<file path="config.mk">
export PLATFORM = asap7
export DESIGN_NAME = memory_access_flat
export DESIGN_NICKNAME = d
export VERILOG_FILES = /design/src/rtl/legv8_pkg.sv /design/src/rtl/memory_access_if.sv /design/src/rtl/memory_access_flopre.sv /design/src/rtl/memory_access.sv /design/src/flat_wrapper.sv
export SDC_FILE = /design/constraint.sdc
export NUM_CORES = 1
export LEC_CHECK = 0
export ABC_AREA = 1
export BUFFER_PORTS_ARGS = -buffer_cell BUFx3_ASAP7_75t_R
export CAP_MARGIN = 20
export CORE_AREA = 2.5 2.5 25.5 18.9
export CORNER = TC
export CTS_CLUSTER_SIZE = 10
export DETAILED_ROUTE_END_ITERATION = 10
export DIE_AREA = 0 0 28 21.4
export PLACE_DENSITY_LB_ADDON = 0.1
export RECOVER_POWER = 100
export SKIP_CTS_REPAIR_TIMING = 1
export SLEW_MARGIN = 20
export SYNTH_ARGS = -nofsm -noshare
export SYNTH_HDL_FRONTEND = slang
export SYNTH_SLANG_ARGS = --single-unit
</file>
<file path="constraint.sdc">
# times in ps, capacitances in fF
create_clock -name clk -period 406 [get_ports clk]
set_clock_uncertainty 20 [all_clocks]
set_input_delay 0 -clock clk [delete_from_list [all_inputs] [get_ports clk]]
set_output_delay 0 -clock clk [all_outputs]
set_load 3 [all_outputs]
</file>
<file path="src/rtl/legv8_pkg.sv">
// rtl/legv8_pkg.sv - shared types for the LEGv8 MEM stage
package legv8_pkg;

  localparam int REGW = 5;

  typedef enum logic [1:0] {IDLE, ACCESS, RETIRE} mem_state_t;

  typedef struct packed {
    logic RegWrite;
    logic MemtoReg;
    logic MemRead;
    logic MemWrite;
    logic Branch;
  } mem_ctrl_t;

endpackage

</file>
<file path="src/rtl/memory_access_if.sv">
// rtl/memory_access_if.sv - req/ack data memory bus between MEM stage and data memory
interface memory_access_if #(parameter int N = 64) ();

  logic         dm_req;
  logic         dm_we;
  logic [N-1:0] dm_addr;
  logic [N-1:0] dm_wdata;
  logic         dm_ack;
  logic [N-1:0] dm_rdata;

  modport master (output dm_req, dm_we, dm_addr, dm_wdata, input dm_ack, dm_rdata);
  modport slave  (input dm_req, dm_we, dm_addr, dm_wdata, output dm_ack, dm_rdata);

endinterface

</file>
<file path="src/rtl/memory_access_flopre.sv">
// rtl/memory_access_flopre.sv - W-bit flop with async active-low reset and load enable
module flopre #(
  parameter int W = 64
) (
  input  logic         clk,
  input  logic         reset,
  input  logic         en,
  input  logic [W-1:0] d,
  output logic [W-1:0] q
);

  always_ff @(posedge clk or negedge reset) begin
    if (!reset)  q <= '0;
    else if (en) q <= d;
  end

endmodule

</file>
<file path="src/rtl/memory_access.sv">
// rtl/memory_access.sv - LEGv8 MEM stage: EX/MEM register, branch resolve,
// variable-latency data memory handshake and one-cycle writeback hand-off
module memory_access #(
  parameter int N    = 64,
  parameter int REGW = legv8_pkg::REGW
) (
  input  logic            clk,
  input  logic            reset,
  input  logic            valid_E,
  output logic            ready_M,
  input  logic            flush_M,
  input  logic            Branch_E,
  input  logic            MemRead_E,
  input  logic            MemWrite_E,
  input  logic            RegWrite_E,
  input  logic            MemtoReg_E,
  input  logic [REGW-1:0] writeReg_E,
  input  logic [N-1:0]    PCBranch_E,
  input  logic [N-1:0]    aluResult_E,
  input  logic [N-1:0]    writeData_E,
  input  logic            zero_E,
  output logic            PCSrc_M,
  output logic [N-1:0]    PCBranch_M,
  memory_access_if.master dm,
  output logic            misalign_M,
  output logic            valid_W,
  output logic            RegWrite_W,
  output logic            MemtoReg_W,
  output logic [REGW-1:0] writeReg_W,
  output logic [N-1:0]    aluResult_W,
  output logic [N-1:0]    readData_W
);

  import legv8_pkg::*;

  localparam int EXW = $bits(mem_ctrl_t) + 1 + REGW + 3 * N;

  mem_state_t      state, state_n;
  mem_ctrl_t       ctrl_E, ctrl_M;
  logic            zero_M;
  logic [REGW-1:0] writeReg_M;
  logic [N-1:0]    aluResult_M, writeData_M;
  logic [EXW-1:0]  exmem_q;
  logic            transfer, first_M, squash, rd_capture;

  assign ctrl_E = '{RegWrite: RegWrite_E, MemtoReg: MemtoReg_E, MemRead: MemRead_E,
                    MemWrite: MemWrite_E, Branch: Branch_E};

  flopre #(.W(EXW)) u_exmem (
    .clk   (clk),
    .reset (reset),
    .en    (transfer),
    .d     ({ctrl_E, zero_E, writeReg_E, PCBranch_E, aluResult_E, writeData_E}),
    .q     (exmem_q)
  );

  assign {ctrl_M, zero_M, writeReg_M, PCBranch_M, aluResult_M, writeData_M} = exmem_q;

  // Load data is zeroed on every transfer so non-loads retire with readData_W = 0.
  flopre #(.W(N)) u_memwb (
    .clk   (clk),
    .reset (reset),
    .en    (transfer | rd_capture),
    .d     (rd_capture ? dm.dm_rdata : '0),
    .q     (readData_W)
  );

  always_ff @(posedge clk or negedge reset) begin
    if (!reset) begin
      state   <= IDLE;
      first_M <= 1'b0;
      squash  <= 1'b0;
    end else begin
      state   <= state_n;
      first_M <= transfer;
      if (transfer)                         squash <= 1'b0;
      else if (flush_M && state != IDLE)    squash <= 1'b1;
    end
  end

  // ready_M is gated by reset so every output reads 0 while reset is held.
  always_comb begin
    state_n    = state;
    ready_M    = reset && (state == IDLE);
    transfer   = valid_E && ready_M;
    dm.dm_req  = 1'b0;
    dm.dm_we   = 1'b0;
    valid_W    = 1'b0;
    rd_capture = 1'b0;
    case (state)
      IDLE: begin
        if (transfer) state_n = (MemRead_E || MemWrite_E) ? ACCESS : RETIRE;
      end
      ACCESS: begin
        dm.dm_req  = 1'b1;
        dm.dm_we   = ctrl_M.MemWrite;
        rd_capture = dm.dm_ack && ctrl_M.MemRead && !squash && !flush_M;
        if (dm.dm_ack) state_n = RETIRE;
      end
      RETIRE: begin
        valid_W = !squash && !flush_M;
        state_n = IDLE;
      end
      default: state_n = IDLE;
    endcase
  end

  assign dm.dm_addr  = aluResult_M;
  assign dm.dm_wdata = writeData_M;

  assign PCSrc_M    = ctrl_M.Branch && zero_M && first_M && !squash;
  assign misalign_M = first_M && (ctrl_M.MemRead || ctrl_M.MemWrite) && (aluResult_M[2:0] != 3'b000);

  assign RegWrite_W  = ctrl_M.RegWrite;
  assign MemtoReg_W  = ctrl_M.MemtoReg;
  assign writeReg_W  = writeReg_M;
  assign aluResult_W = aluResult_M;

endmodule
</file>
<file path="src/flat_wrapper.sv">
// flat-port wrapper written by rule: the top's interface ports become plain ports
module memory_access_flat import legv8_pkg::*;
#(
  parameter int N    = 64,
  parameter int REGW = legv8_pkg::REGW
)
  (clk, reset, valid_E, ready_M, flush_M, Branch_E, MemRead_E, MemWrite_E, RegWrite_E, MemtoReg_E, writeReg_E, PCBranch_E, aluResult_E, writeData_E, zero_E, PCSrc_M, PCBranch_M, misalign_M, valid_W, RegWrite_W, MemtoReg_W, writeReg_W, aluResult_W, readData_W, dm_dm_req, dm_dm_we, dm_dm_addr, dm_dm_wdata, dm_dm_ack, dm_dm_rdata);
  memory_access_if #(.N(N)) dm_i ();
  input  logic clk;
  input  logic reset;
  input  logic valid_E;
  output logic ready_M;
  input  logic flush_M;
  input  logic Branch_E;
  input  logic MemRead_E;
  input  logic MemWrite_E;
  input  logic RegWrite_E;
  input  logic MemtoReg_E;
  input  logic [REGW-1:0] writeReg_E;
  input  logic [N-1:0] PCBranch_E;
  input  logic [N-1:0] aluResult_E;
  input  logic [N-1:0] writeData_E;
  input  logic zero_E;
  output logic PCSrc_M;
  output logic [N-1:0] PCBranch_M;
  output logic misalign_M;
  output logic valid_W;
  output logic RegWrite_W;
  output logic MemtoReg_W;
  output logic [REGW-1:0] writeReg_W;
  output logic [N-1:0] aluResult_W;
  output logic [N-1:0] readData_W;
  output wire logic [$bits(dm_i.dm_req)-1:0] dm_dm_req;
  output wire logic [$bits(dm_i.dm_we)-1:0] dm_dm_we;
  output wire logic [$bits(dm_i.dm_addr)-1:0] dm_dm_addr;
  output wire logic [$bits(dm_i.dm_wdata)-1:0] dm_dm_wdata;
  input wire logic [$bits(dm_i.dm_ack)-1:0] dm_dm_ack;
  input wire logic [$bits(dm_i.dm_rdata)-1:0] dm_dm_rdata;
  assign dm_dm_req = dm_i.dm_req;
  assign dm_dm_we = dm_i.dm_we;
  assign dm_dm_addr = dm_i.dm_addr;
  assign dm_dm_wdata = dm_i.dm_wdata;
  assign dm_i.dm_ack = dm_dm_ack;
  assign dm_i.dm_rdata = dm_dm_rdata;
  memory_access #(.N(N), .REGW(REGW)) u_core (.clk(clk), .reset(reset), .valid_E(valid_E), .ready_M(ready_M), .flush_M(flush_M), .Branch_E(Branch_E), .MemRead_E(MemRead_E), .MemWrite_E(MemWrite_E), .RegWrite_E(RegWrite_E), .MemtoReg_E(MemtoReg_E), .writeReg_E(writeReg_E), .PCBranch_E(PCBranch_E), .aluResult_E(aluResult_E), .writeData_E(writeData_E), .zero_E(zero_E), .PCSrc_M(PCSrc_M), .PCBranch_M(PCBranch_M), .dm(dm_i), .misalign_M(misalign_M), .valid_W(valid_W), .RegWrite_W(RegWrite_W), .MemtoReg_W(MemtoReg_W), .writeReg_W(writeReg_W), .aluResult_W(aluResult_W), .readData_W(readData_W));
endmodule
</file>
<file path="asap7_excerpts/config.mk">
# Some lines of asap7/config.mk
# The design's config.mk overrides what is set with ?=.
export DONT_USE_CELLS          = *x1p*_ASAP7* *xp*_ASAP7*
export DONT_USE_CELLS          += SDF* ICG*
export IO_PLACER_H             ?= M4
export IO_PLACER_V             ?= M5
export MIN_ROUTING_LAYER       ?= M2
export MIN_CLK_ROUTING_LAYER   ?= M4
export MAX_ROUTING_LAYER       ?= M7
</file>
<file path="asap7_excerpts/tech.lef">
# Some lines of asap7/lef/asap7_tech_1x_201209.lef
LAYER M2
  TYPE ROUTING ;
  DIRECTION HORIZONTAL ;
  WIDTH 0.018 ;
  PITCH 0.045 0.036 ;
END M2
LAYER M3
  TYPE ROUTING ;
  DIRECTION VERTICAL ;
  PITCH 0.036 ;
  WIDTH 0.018 ;
END M3
LAYER M4
  TYPE ROUTING ;
  DIRECTION HORIZONTAL ;
  PITCH 0.048 ;
  WIDTH 0.024 ;
END M4
LAYER M5
  TYPE ROUTING ;
  DIRECTION VERTICAL ;
  PITCH 0.048 ;
  WIDTH 0.024 ;
END M5
LAYER M6
  TYPE ROUTING ;
  DIRECTION HORIZONTAL ;
  PITCH 0.064 ;
  WIDTH 0.032 ;
END M6
LAYER M7
  TYPE ROUTING ;
  DIRECTION VERTICAL ;
  PITCH 0.064 ;
  WIDTH 0.032 ;
  TYPE ROUTING ;
  DIRECTION VERTICAL ;
END M7
# Some lines of asap7/lef/asap7sc7p5t_28_R_1x_220121a.lef
SITE asap7sc7p5t
  CLASS CORE ;
  SIZE 0.054 BY 0.270 ;
END asap7sc7p5t
</file>
<file path="asap7_excerpts/setRC.tcl">
# Some lines of asap7/setRC.tcl
# kohm/um and fF/um, for estimates until the routed wires are extracted.
set_layer_rc -layer M2 -resistance 4.62311E-02 -capacitance 1.84542E-01
set_layer_rc -layer M3 -resistance 3.63251E-02 -capacitance 1.53955E-01
set_layer_rc -layer M4 -resistance 2.03083E-02 -capacitance 1.89434E-01
set_layer_rc -layer M5 -resistance 1.93005E-02 -capacitance 1.71593E-01
set_layer_rc -layer M6 -resistance 1.18619E-02 -capacitance 1.76146E-01
set_layer_rc -layer M7 -resistance 1.25311E-02 -capacitance 1.47030E-01
set_wire_rc -signal -resistance 3.23151E-02 -capacitance 1.73323E-01
set_wire_rc -clock -resistance 5.13971E-02 -capacitance 1.44549E-01
</file>
<file path="asap7_excerpts/cells.lib">
/* An excerpt, not the whole library; the values are those that the flow read. Cells: for some kinds
   of gate, the type with the most total area after synthesis (run 1). Some cells of the worst setup
   path after layout (run 1) are included. Some of that path's arcs have their delay table, with
   only the index points near the path's slews and loads. The other tables are samples, cut to their
   first index points. Units and nominal conditions, the same in each file, are given once. Other
   cells, attributes and tables are omitted. */
/* asap7/lib/NLDM/asap7sc7p5t_AO_RVT_TT_nldm_211120.lib.gz */
library (asap7sc7p5t_AO_RVT_TT_nldm_211120) {
  delay_model : table_lookup;
  capacitive_load_unit (1,ff);
  leakage_power_unit : "1pW";
  time_unit : "1ps";
  voltage_unit : "1V";
  input_threshold_pct_fall : 50;
  input_threshold_pct_rise : 50;
  nom_temperature : 25;
  nom_voltage : 0.7;
  output_threshold_pct_fall : 50;
  output_threshold_pct_rise : 50;
  slew_lower_threshold_pct_fall : 10;
  slew_lower_threshold_pct_rise : 10;
  slew_upper_threshold_pct_fall : 90;
  slew_upper_threshold_pct_rise : 90;
  operating_conditions (PVT_0P7V_25C) {
    process : 1;
    temperature : 25;
    voltage : 0.7;
  }
  cell (AOI21x1_ASAP7_75t_R) {
    area : 0.11664;
    leakage_power () {
      value : 126.959;
    }
    pin (Y) {
      direction : output;
      function : "(!A1 * !B) + (!A2 * !B)";
    }
    pin (A1) {
      direction : input;
      capacitance : 1.11252;
      rise_capacitance : 1.09883;
      fall_capacitance : 1.11252;
    }
    pin (A2) {
      direction : input;
      capacitance : 0.963289;
      rise_capacitance : 0.963289;
      fall_capacitance : 0.962465;
    }
    pin (B) {
      direction : input;
      capacitance : 1.13437;
      rise_capacitance : 1.13437;
      fall_capacitance : 1.1324;
    }
  }
}
/* asap7/lib/NLDM/asap7sc7p5t_INVBUF_RVT_TT_nldm_220122.lib.gz */
library (asap7sc7p5t_INVBUF_RVT_TT_nldm_211120) {
  lu_table_template (delay_template_7x7_x1) {
    variable_1 : input_net_transition;
    variable_2 : total_output_net_capacitance;
  }
  cell (BUFx2_ASAP7_75t_R) {
    area : 0.0729;
    leakage_power () {
      value : 136.426;
    }
    pin (Y) {
      direction : output;
      function : "A";
      timing () {
        related_pin : "A";
        timing_sense : positive_unate;
        timing_type : combinational;
        cell_rise (delay_template_7x7_x1) {
          index_1 ("20, 40");
          index_2 ("1.44, 2.88, 5.76");
          values ( \
            "22.2077, 25.515, 31.5351", \
            "27.6291, 31.04, 37.1229" \
          );
        }
      }
    }
    pin (A) {
      direction : input;
      capacitance : 0.534279;
      rise_capacitance : 0.534279;
      fall_capacitance : 0.53423;
    }
  }
  cell (INVx1_ASAP7_75t_R) {
    area : 0.04374;
    leakage_power () {
      value : 51.1588;
    }
    pin (Y) {
      direction : output;
      function : "!A";
    }
    pin (A) {
      direction : input;
      capacitance : 0.619928;
      rise_capacitance : 0.619928;
      fall_capacitance : 0.619647;
    }
  }
}
/* asap7/lib/NLDM/asap7sc7p5t_SEQ_RVT_TT_nldm_220123.lib */
library (asap7sc7p5t_SEQ_RVT_TT_nldm_220123) {
  lu_table_template (delay_template_7x7) {
    variable_1 : input_net_transition;
    variable_2 : total_output_net_capacitance;
  }
  power_lut_template (passive_power_template_7x1) {
    variable_1 : input_transition_time;
  }
  cell (DFFASRHQNx1_ASAP7_75t_R) {
    area : 0.37908;
    leakage_power () {
      value : 288.555;
    }
    pin (QN) {
      direction : output;
      function : "IQN";
      timing () {
        related_pin : "CLK";
        timing_sense : non_unate;
        timing_type : rising_edge;
        cell_fall (delay_template_7x7) {
          index_1 ("10, 20, 40");
          index_2 ("1.44, 2.88, 5.76, 11.52");
          values ( \
            "59.8579, 68.9454, 82.3745, 103.994", \
            "63.2169, 72.3062, 85.7377, 107.359", \
            "68.8819, 77.9739, 91.4094, 113.046" \
          );
        }
      }
    }
    pin (CLK) {
      direction : input;
      capacitance : 0.462899;
      rise_capacitance : 0.462899;
      fall_capacitance : 0.461096;
      internal_power () {
        when : "(!D * !RESETN * !SETN * !QN)";
        rise_power (passive_power_template_7x1) {
          index_1 ("5, 10");
          values ( \
            "0.267014, 0.264108" \
          );
        }
      }
    }
    pin (D) {
      direction : input;
      capacitance : 0.561679;
      rise_capacitance : 0.561679;
      fall_capacitance : 0.558755;
    }
    pin (RESETN) {
      direction : input;
      capacitance : 0.73979;
      rise_capacitance : 0.73979;
      fall_capacitance : 0.737324;
    }
    pin (SETN) {
      direction : input;
      capacitance : 1.07945;
      rise_capacitance : 1.07724;
      fall_capacitance : 1.07945;
    }
    ff (IQN,IQNN) {
      clear : "!SETN";
      clocked_on : "CLK";
      next_state : "!D";
      preset : "!RESETN";
    }
  }
}
/* asap7/lib/NLDM/asap7sc7p5t_SIMPLE_RVT_TT_nldm_211120.lib.gz */
library (asap7sc7p5t_SIMPLE_RVT_TT_nldm_211120) {
  lu_table_template (delay_template_7x7_x1) {
    variable_1 : input_net_transition;
    variable_2 : total_output_net_capacitance;
  }
  cell (AND3x1_ASAP7_75t_R) {
    area : 0.08748;
    pin (Y) {
      direction : output;
      function : "(A * B * C)";
      timing () {
        related_pin : "B";
        timing_sense : positive_unate;
        timing_type : combinational;
        cell_fall (delay_template_7x7_x1) {
          index_1 ("40, 80");
          index_2 ("0.72, 1.44, 2.88");
          values ( \
            "24.8667, 27.6454, 32.6509", \
            "31.8246, 34.7575, 39.8673" \
          );
        }
      }
    }
    pin (A) {
      direction : input;
      capacitance : 0.589755;
      rise_capacitance : 0.589102;
      fall_capacitance : 0.589755;
    }
    pin (B) {
      direction : input;
      capacitance : 0.553015;
      rise_capacitance : 0.553015;
      fall_capacitance : 0.541101;
    }
    pin (C) {
      direction : input;
      capacitance : 0.55229;
      rise_capacitance : 0.55229;
      fall_capacitance : 0.539277;
    }
  }
  cell (NAND2x1_ASAP7_75t_R) {
    area : 0.08748;
    pin (Y) {
      direction : output;
      function : "(!A) + (!B)";
      timing () {
        related_pin : "B";
        timing_sense : negative_unate;
        timing_type : combinational;
        cell_rise (delay_template_7x7_x1) {
          index_1 ("5, 10, 20");
          index_2 ("2.88, 5.76, 11.52");
          values ( \
            "17.3441, 28.825, 51.5979", \
            "19.0423, 30.5922, 53.3917", \
            "22.6515, 34.1504, 57.0868" \
          );
        }
      }
    }
    pin (A) {
      direction : input;
      capacitance : 0.990183;
      rise_capacitance : 0.990183;
      fall_capacitance : 0.953971;
    }
    pin (B) {
      direction : input;
      capacitance : 0.990331;
      rise_capacitance : 0.988843;
      fall_capacitance : 0.990331;
    }
  }
  cell (NOR2x1_ASAP7_75t_R) {
    area : 0.08748;
    leakage_power () {
      value : 82.0628;
    }
    pin (Y) {
      direction : output;
      function : "(!A * !B)";
    }
    pin (A) {
      direction : input;
      capacitance : 1.00136;
      rise_capacitance : 0.963743;
      fall_capacitance : 1.00136;
    }
    pin (B) {
      direction : input;
      capacitance : 1.01718;
      rise_capacitance : 1.01718;
      fall_capacitance : 1.01471;
    }
  }
}
</file>
; Use of the excerpt's cells after synthesis (run 1)
[synth_cell_usage]
columns = cell_type, count, area_um2
row1 = DFFASRHQNx1, 271, 102.731
row2 = AOI21x1, 203, 23.678
row3 = BUFx2, 285, 20.776
row4 = NOR2x1, 208, 18.196
row5 = INVx1, 270, 11.810
row6 = AND3x1, 7, 0.612
row7 = NAND2x1, 2, 0.175
row8 = other types (11), 181, 23.459
row9 = total, 1427, 201.437

; Worst setup path after layout (run 1), arc by arc
; With extracted wires. A load is pins plus wire; the timer also models wire resistance, so a delay can differ from the table's value at that load.
[layout_path_start]
path_type = flip-flop to flip-flop
launch_clk_at_ps = 99.3
[layout_arcs]
columns = cell_type, arc, edges, wire_delay_in_ps, in_slew_ps, output_load_fF, arc_delay_ps
row1 = DFFASRHQNx1, CLK->QN, rise->fall, 0.0, 12.1, 4.30, 76.1
row2 = AND3x1, B->Y, fall->fall, 0.2, 49.4, 1.71, 30.2
row3 = NAND2x1, B->Y, fall->rise, 0.1, 16.0, 3.62, 24.0
row4 = BUFx6f, A->Y, rise->rise, 0.4, 39.1, 24.86, 36.9
row5 = BUFx3, A->Y, rise->rise, 7.0, 49.6, 35.39, 68.9
row6 = NOR2x1, B->Y, rise->fall, 9.5, 120.5, 0.60, 22.5
row7 = BUFx2, A->Y, fall->fall, 0.0, 24.8, 1.75, 25.9
row8 = AOI21x1, B->Y, fall->rise, 0.3, 11.2, 1.15, 13.9
row9 = BUFx2, A->Y, rise->rise, 0.2, 30.3, 1.96, 26.1
[layout_path_end]
arrival_ps = 442.0
required_time_ps = 461.4
setup_slack_ps = 19.4

==> flow_summary.ini, run 1 <==
[run_status]
outcome = finished with violations
violations = negative hold slack, max-slew violations

[worst_setup_path]
crit_required_ps = 461
critPathKind = register to register
critPathArrivalTime_ps = 442
worstSetupEndpointType = register
slowest_delay_ps = 76
cp-start-kind = register
crit_path_max_fanout = 30
timing.critical_path.buf_inv = 4
path_delay_family = buffers and inverters
slowest_stage = DFFASRHQNx1
crit_chain = AND3x1, NAND2x1, BUFx6f, BUFx3, NOR2x1, BUFx2, AOI21x1, BUFx2
cp_common_cell = BUFx2

[global_routing]
grt_pass1_vias = 12800
grt_first_pass_wirelength_um = 8310
grt_overflow_total = 0
grt_usage_pct = 11.3
grt_max_degree = 173

[logic_synthesis]
ys.flop_type = DFFASRHQNx1
synth_seq_cells = 271
ys_types = 18
yosysMostFrequentCell = BUFx2
synth_top_cell_by_area = DFFASRHQNx1
synth_area_per_cell_um2 = 0.141
yosys_warnings = 1
synth_top_cells_by_count = BUFx2 (285), DFFASRHQNx1 (271), INVx1 (270), NOR2x1 (208), AOI21x1 (203)
synthesis.area_um2 = 201
synthTopCellsByArea = DFFASRHQNx1 (51%), AOI21x1 (12%), BUFx2 (10%)
synthCells = 1427
netlist.area_leader.share_pct = 51.0
yosysSeqAreaShare_pct = 51.0
synth-async-reset-ratio_pct = 100

[placement]
globalplace.congestion = 0.571
place_ws_ps = 85.1
dp_hpwl_um = 4870
numPortBuffers = 604

[cts]
clk_pin_slew_ps = 12
clock-sinks = 271
cts-root-buf = BUFx8
h-tree-depth = 1
cts_tree = done
insertion_delay_ps = 98
cts_buffers = 31
cts_buffer_depth = 3

[hold_path]
hp-class = input pin to register

[pwr]
power_leakage_nw = 217
cellPowerDensity_nw_per_um2 = 11900
ir_worst_vdd_mv = 5.66

[sta]
maxSlewHeadroom_pct = -24.8
worst_pin_slew_ps = 399
fin_hold_ws_ps = -101
fin_crit_ps = 387
fmax_mhz = 2590
timing.final.crit_share_pct = 95.2
setup_tns_ps = 0
fin_ws_ps = 19.4
hold_viol = 271
rsz0062_at_grt = no
finalSetupViolations = 0
slew_violations = 89

[layout]
antenna_cells = 0
final_nets = 2730
syn_to_final_growth_pct = 40.9
fin_util_pct = 76.3
drive_above_1_share_pct = 44.3
fill_cells = 1794

[detailed_routing]
vias = 16400
routedWlPerCell_um = 2.66
wl_m2_um = 1750
drc_errors = 0
dr.pass1.iters = 4
drt_wl_total_um = 6860
via_per_inst = 6.37
wl_m4_um = 1130
wl_m3_um = 3220
final_antenna_net_count = 0
drt_iter0_drc = 448

[die]
dieWidth_um = 28
coreArea_um2 = 372
die-area_um2 = 599
start_util_pct = 54.2
die_height_um = 21.4
rows = 60
pin_count = 605

[run]
maxCapViolCount = 0
per-layer routing:
layer | up-vias | track usage [%] | share of wire [%]
M2 | 8617 | 18.6 | 26
M3 | 1495 | 19.3 | 47
M1 | 5819 | - | -
M5 | 12 | 9.59 | 11
M6 | 0 | 0 | 0.015
M4 | 491 | 9.79 | 16
M7 | - | 0 | 0
where the power goes:
group	switching [mW]	leakage [nW]	internal [mW]
combinational	0.794	154	0.556
sequential	0.192	48.4	1.02
clock	0.320	15.5	0.501
registers in the layout, indices dropped and copies added, names as in the netlist:
signal,cells
u_core.first_M,1
u_core.squash,1
u_core.state,2
u_core.u_exmem.q,203
u_core.u_memwb.q,64
per-stage QoR:
stage	power [mW]	hold slack [ps]	cell area, µm²	std cells
finish	3.39	-101	284	2579
global route	3.49	-105	284	2579
CTS	3.32	-107	257	2146
detailed placement	2.51	2.50	247	2112
global placement	2.50	1.97	247	2112
floorplan	2.14	-41.2	213	1697
worst reg2reg max path: stages (launching register included):
cell	delay, ps
DFFASRHQNx1	76
AND3x1	30
NAND2x1	24
BUFx6f	37
BUFx3	76
NOR2x1	32
BUFx2	26
AOI21x1	14
BUFx2	26
path summary, 6_finish.rpt:
kind / from / depth (start not counted) / endpoint / slack (ps)
setup / recovery: u_core.state[0] / 8 / u_core.u_exmem.q[33] / 19
hold / removal: PCBranch_E[39] / 3 / u_core.u_exmem.q[167] / -101
setup reg to reg: u_core.state[0] / 8 / u_core.u_exmem.q[33] / 19
hold reg to reg: u_core.u_memwb.q[43] / 1 / u_core.u_memwb.q[43] / 36
max in group asynchronous: reset / 4 / u_core.u_exmem.q[8] / 53
min in group asynchronous: reset / 2 / u_core.u_exmem.q[66] / 3
cells by family after synthesis:
group	count (synthesis)	synth area share [%]
AO/OA/AOI/OAI	272	15.7
other	1	0.0217
AND/OR/NAND/NOR	286	14.9
buffers and inverters	597	18.4
flip-flops	271	51.0
final cells by class:
type	count	area, µm²	share of cell area, %
tie	271	11.9	4.18
sequential	271	103	36.2
inverter	270	11.8	4.16
timing repair buffer	1055	82.3	29.0
clock inverter	2	0.467	0.164
multi-input combinational	558	61.5	21.7
clock buffer	32	9.58	3.38
tap	120	3.50	1.23
layout by cell type, fill, tap and decap left out, drive strengths merged:
master and count:
AND2 1, AND3 7, AO21 3, AOI21 203, AOI211 1, BUF 1087
CKINVDC 1, DFFASRHQN 271, INV 271, NAND2 4, NAND3 65, NOR2 208
NOR3 1, OAI21 65, TIEHI 271
(Power assumes the default switching activity.)
==> run 2: changes to the inputs <==
--- a/config.mk
+++ b/config.mk
@@ -13,6 +13,7 @@
 export CTS_CLUSTER_SIZE = 10
 export DETAILED_ROUTE_END_ITERATION = 10
 export DIE_AREA = 0 0 28 21.4
+export MAX_ROUTING_LAYER = M5
 export PLACE_DENSITY_LB_ADDON = 0.1
 export RECOVER_POWER = 100
 export SKIP_CTS_REPAIR_TIMING = 1
==> run 2 against run 1 <==
Effect of this change:
- the run still ends with negative hold slack, max-slew violations unresolved
- via count is 3.2% lower
- non-clock buffer count is 2 lower
- critical path depth is 3 higher
- largest cell class unchanged
==> flow_summary.ini, run 2 (synthesis gave the netlist of run 1 again) <==
[detailed_routing]
wl_m3_um = 3060
wl_m2_um = 1770
wl_m4_um = 1010
routedWlPerCell_um = 2.51
via_per_inst = 6.17
drt_iter0_drc = 343
final_antenna_net_count = 0
drt_wl_total_um = 6470
dr.pass1.iters = 4
vias = 15900
drc_errors = 0

[sta]
fmax_mhz = 2630
fin_crit_ps = 380
hold_viol = 271
maxSlewHeadroom_pct = -2.16
slew_violations = 40
setup_tns_ps = 0
timing.final.crit_share_pct = 93.7
worst_pin_slew_ps = 327
fin_ws_ps = 25.7
finalSetupViolations = 0
fin_hold_ws_ps = -99.0
rsz0062_at_grt = no

[pwr]
power_mw = 3.36
ir_worst_vdd_mv = 6.21
swShare_pct = 38.1
internal-power_mw = 2.08
switchingPower_mw = 1.28
comb_power_share_pct = 39.8
power.share.sequential_pct = 36.1
cellPowerDensity_nw_per_um2 = 11800
clkPwrFrac_pct = 24.1
power_leakage_nw = 218

[die]
die-area_um2 = 599
dieWidth_um = 28
start_util_pct = 54.2
die_height_um = 21.4
rows = 60
pin_count = 605
coreArea_um2 = 372

[layout]
top_regs = u_core.u_exmem.q x203, u_core.u_memwb.q x64, u_core.state x2
layout_common_cells = BUFx2 (764), BUFx3 (273), DFFASRHQNx1 (271), TIEHIx1 (271), INVx1 (270)
syn_to_final_growth_pct = 41.0
fin_util_pct = 76.4
final_nets = 2728
drive_above_1_share_pct = 44.3
antenna_cells = 0
largest_register_ff_count = 203
top_register = u_core.u_exmem.q
layout_commonest_cell = BUFx2

[worst_setup_path]
reg2reg_from = u_core.state[1]
cp-start-kind = input pin
reg2reg_slack_ps = 33
critPathArrivalTime_ps = 476
critPathKind = input pin to asynchronous set/reset pin
worstSetupEndpoint = u_core.u_exmem.q[51]
timing.critical_path.buf_inv = 11
worstRegToRegCells = 6
slowest_delay_ps = 135
crit_path_max_fanout = 99
slowest_stage = BUFx3
path_delay_family = buffers and inverters
cp_common_cell = BUFx2
crit_chain = BUFx2, BUFx2, BUFx2, BUFx4, BUFx2, BUFx2, BUFx4, BUFx2, BUFx24, BUFx24, BUFx3
worstSetupEndpointType = asynchronous set/reset pin
crit_required_ps = 501
r2r-end = u_core.u_memwb.q[58]
path_depth = 11
startpoint = reset

[hold_path]
hp-class = input pin to register
hold_path_startpoint = writeReg_E[2]

[cts]
clk_pin_slew_ps = 12
cts_tree = done
cts_buffer_depth = 3
insertion_delay_ps = 97
cts_buffers = 31
clock-sinks = 271
h-tree-depth = 1
cts-root-buf = BUFx8

[run_status]
violations = negative hold slack, max-slew violations
outcome = finished with violations

[placement]
globalplace.congestion = 0.620
dp_hpwl_um = 4880
numPortBuffers = 604
place_ws_ps = 85.8

[global_routing]
grt_first_pass_wirelength_um = 8360
grt_pass1_vias = 12800
grt_usage_pct = 14.9
grt_max_degree = 174
grt_overflow_total = 0

[run]
maxCapViolCount = 0
run 2: changes by cell type in the layout (fill, tap and decap cells not counted):
cell,change
BUFx2,-4
BUFx24,+1
BUFx3,-2
BUFx4,+1
BUFx6f,+2
INVx8,-1
run 2: layout make-up:
class,instances,area [µm²]
repair buffers,1053,82.7
tie cells,271,11.9
fillers,1877,87.8
flip-flops and latches,271,103
well taps,120,3.50
inverters,270,11.8
multi-input cells,558,61.5
clock buffers,32,9.58
clock inverters,1,0.321
run 2: worst min-delay path by stage:
stage | end | depth (start not counted)
finish | u_core.u_exmem.q[194] | 3
global route | u_core.u_exmem.q[3] | 3
CTS | u_core.u_exmem.q[178] | 3
detailed placement | u_core.u_exmem.q[59] | 3
global placement | u_core.u_exmem.q[24] | 3
floorplan | u_core.first_M | 0
run 2: power groups by stage:
stage / registers (mW) / clock network (mW) / logic (mW)
2_1_floorplan: 1.19 / 0 / 0.951
3_3_place_gp: 1.22 / 0 / 1.28
3_5_place_dp: 1.22 / 0 / 1.29
4_1_cts: 1.21 / 0.813 / 1.29
5_1_grt: 1.23 / 0.841 / 1.40
6_report: 1.21 / 0.810 / 1.34
run 2: layer usage:
metal  share of wire, %  up-vias  track usage (%)
M5                  9.8        0             7.42
M7                    0        -                -
M4                   16      473             8.41
M3                   47     1317             20.9
M6                    0        0                -
M1                    -     5814                -
M2                   27     8299             20.1
run 2: stage by stage:
step                cell area (µm²)  cells
CTS                             257   2144
global route                    284   2576
finish                          284   2576
global placement                247   2111
floorplan                       213   1697
detailed placement              247   2111
run 2: tightest hold or removal path: stages:
cell	delay, ps
BUFx3	14
NOR2x1	10
AOI21x1	8
==> run 3: changes to the inputs <==
--- a/config.mk
+++ b/config.mk
@@ -5,14 +5,13 @@
 export SDC_FILE = /design/constraint.sdc
 export NUM_CORES = 1
 export LEC_CHECK = 0
-export ABC_AREA = 1
 export BUFFER_PORTS_ARGS = -buffer_cell BUFx3_ASAP7_75t_R
 export CAP_MARGIN = 20
-export CORE_AREA = 2.5 2.5 25.5 18.9
+export CORE_AREA = 2.5 2.5 26.1 19.3
 export CORNER = TC
 export CTS_CLUSTER_SIZE = 10
 export DETAILED_ROUTE_END_ITERATION = 10
-export DIE_AREA = 0 0 28 21.4
+export DIE_AREA = 0 0 28.6 21.8
 export MAX_ROUTING_LAYER = M5
 export PLACE_DENSITY_LB_ADDON = 0.1
 export RECOVER_POWER = 100
==> constraint.sdc (replaced) <==
# times in ps, capacitances in fF
create_clock -name clk -period 369 [get_ports clk]
set_clock_uncertainty 20 [all_clocks]
set_input_delay 0 -clock clk [delete_from_list [all_inputs] [get_ports clk]]
set_output_delay 0 -clock clk [all_outputs]
set_load 3 [all_outputs]
==> run 3 against run 2 <==
Effect of this change:
- the run still ends with negative hold slack, max-slew violations unresolved
- synthesized cell count up 4.6%
- critical path type is now register to output port
- power down 5.4%
- sequential power is 9% lower
- critical endpoint is now dm_dm_req
- final cell count up 3.3%
- final area down 2.3%
==> flow_summary.ini, run 3 <==
[detailed_routing]
routedWlPerCell_um = 2.41
drt_wl_total_um = 6420
drc_errors = 0
drt_iter0_drc = 470
via_per_inst = 6.08
dr.pass1.iters = 4
final_antenna_net_count = 0
vias = 16200

[placement]
dp_hpwl_um = 4870
globalplace.congestion = 0.630
numPortBuffers = 604
place_area_um2 = 241

[logic_synthesis]
synth_comb_area_leader = buffers and inverters
synthesis.area_um2 = 196
synth_fa_ha_area_share_pct = 0
yosysMostFrequentCell = BUFx2
ys.flop_type = DFFASRHQNx1
synthSimpleGateAreaFrac_pct = 15.3
synth_compound_area_share_pct = 12.3
synth_area_per_cell_um2 = 0.132
synth_top_cells_by_count = BUFx2 (283), INVx1 (274), DFFASRHQNx1 (271), AO21x1 (268), NOR2x1 (266)
ys_types = 21
synthCells = 1493
synthTopCellsByArea = DFFASRHQNx1 (52%), AO21x1 (12%), NOR2x1 (12%)
yosys_warnings = 1
yosysSeqAreaShare_pct = 52.3
synth_top_cell_by_area = DFFASRHQNx1
synth-async-reset-ratio_pct = 100
netlist.area_leader.share_pct = 52.3
synth-xor-area-share_pct = 0
synth_seq_cells = 271

[sta]
rsz0062_at_grt = no
setup_tns_ps = 0
worst_pin_slew_ps = 449
fin_crit_ps = 353
timing.final.crit_share_pct = 95.5
fmax_mhz = 2840
maxSlewHeadroom_pct = -40.5
finalSetupViolations = 0
slew_violations = 181
fin_hold_ws_ps = -90.0
hold_viol = 271

[layout]
layout_commonest_cell = BUFx2
multi_input_area_um2 = 54.1
largest_register_ff_count = 203
fin_util_pct = 71.5
layout_common_cells = BUFx2 (794), BUFx3 (277), INVx1 (274)
fill_cells = 2141
drive_above_1_share_pct = 43.9
top_regs = u_core.u_exmem.q x203, u_core.u_memwb.q x64, u_core.state x2
antenna_cells = 0
top_register = u_core.u_exmem.q
stdcell_area_um2 = 277
final_nets = 2811
syn_to_final_growth_pct = 41.2
final-seq-area_um2 = 103

[cts]
clk_pin_slew_ps = 13
cts_tree = done
cts_buffer_depth = 3
h-tree-depth = 1
cts_buffers = 31
cts-root-buf = BUFx8
insertion_delay_ps = 98
clock-sinks = 271

[hold_path]
hp-class = input pin to register
hold_path_startpoint = dm_dm_rdata[19]

[die]
start_util_pct = 50.6
coreArea_um2 = 388
dieWidth_um = 28.6
die-area_um2 = 623
rows = 61
pin_count = 605
die_height_um = 21.8

[worst_setup_path]
worstSetupEndpoint = dm_dm_req
worstSetupEndpointType = output port
cp-start-kind = register
startpoint = u_core.state[0]
reg2reg_slack_ps = 19
critPathKind = register to output port
r2r-end = u_core.u_exmem.q[83]
worstRegToRegCells = 5
crit_required_ps = 349
critPathArrivalTime_ps = 333
crit_path_max_fanout = 32
reg2reg_from = u_core.state[1]

[global_routing]
grt_pass1_vias = 12900
grt_max_degree = 93
grt_overflow_total = 0
grt_usage_pct = 14.4
grt_first_pass_wirelength_um = 8460

[pwr]
cellPowerDensity_nw_per_um2 = 11500
power_leakage_nw = 205
ir_worst_vdd_mv = 6.02

[run]
maxCapViolCount = 0

[run_status]
violations = negative hold slack, max-slew violations
outcome = finished with violations
## run 3: changes by cell type after synthesis, moves of 58 or more
| cell | delta |
|---|---|
| OAI21x1 | -65 |
| NAND3x1 | -65 |
| NOR2x1 | +58 |
| AOI21x1 | -202 |
| AND3x1 | +59 |
| AO21x1 | +265 |
## run 3: final cells by class
type	count	share of cell area [%]
sequential	271	37.0
tie	271	4.27
clock buffer	32	3.45
inverter	274	4.32
timing repair buffer	1076	30.0
multi-input combinational	614	19.5
clock inverter	1	0.116
tap	122	1.28
## run 3: per-layer routing
metal	GRT usage (%)	up-vias	routed length (µm)
M1	-	6039	-
M2	19.9	8407	1860
M3	20.0	1307	2970
M4	7.81	434	960
M5	7.63	0	626
M6	-	0	0
M7	-	-	0
## run 3: worst min-delay path by stage
stage               cells after the start               endpoint
finish                                  3   u_core.u_memwb.q[19]
detailed placement                      1  u_core.u_exmem.q[126]
global route                            3   u_core.u_memwb.q[13]
floorplan                               0         u_core.first_M
global placement                        1  u_core.u_exmem.q[124]
CTS                                     1  u_core.u_exmem.q[124]
## run 3: metrics by stage
| step | setup WS, ps | hold slack (ps) | power, mW | std cells |
|---|---|---|---|---|
| after global placement | 69.2 | -18.7 | 2.29 | 2184 |
| after CTS | 38.0 | -124 | 3.20 | 2217 |
| after floorplan | 113 | -41.2 | 2.00 | 1763 |
| after detailed placement | 61.8 | -18.7 | 2.31 | 2184 |
| final | 16.5 | -90.0 | 3.18 | 2661 |
| after global routing | 6.78 | -92.0 | 3.28 | 2661 |
## run 3: where the power goes
group	switching (mW)	leakage, nW	internal (mW)	total, mW
sequential	0.146	44.5	0.950	1.10
combinational	0.649	146	0.542	1.19
clock	0.343	15.3	0.548	0.892
total	1.14	205	2.04	3.18
## run 3: critical path, stage by stage, from the launching register on
cell,delay [ps]
DFFASRHQNx1,71
INVx1,24
AND2x2,29
BUFx2,60
BUFx3,41
## run 3: cells by family after synthesis
| family | after synthesis |
|---|---|
| compound gates | 273 |
| other cells | 1 |
| buf+inv | 607 |
| flops | 271 |
| simple gates | 341 |
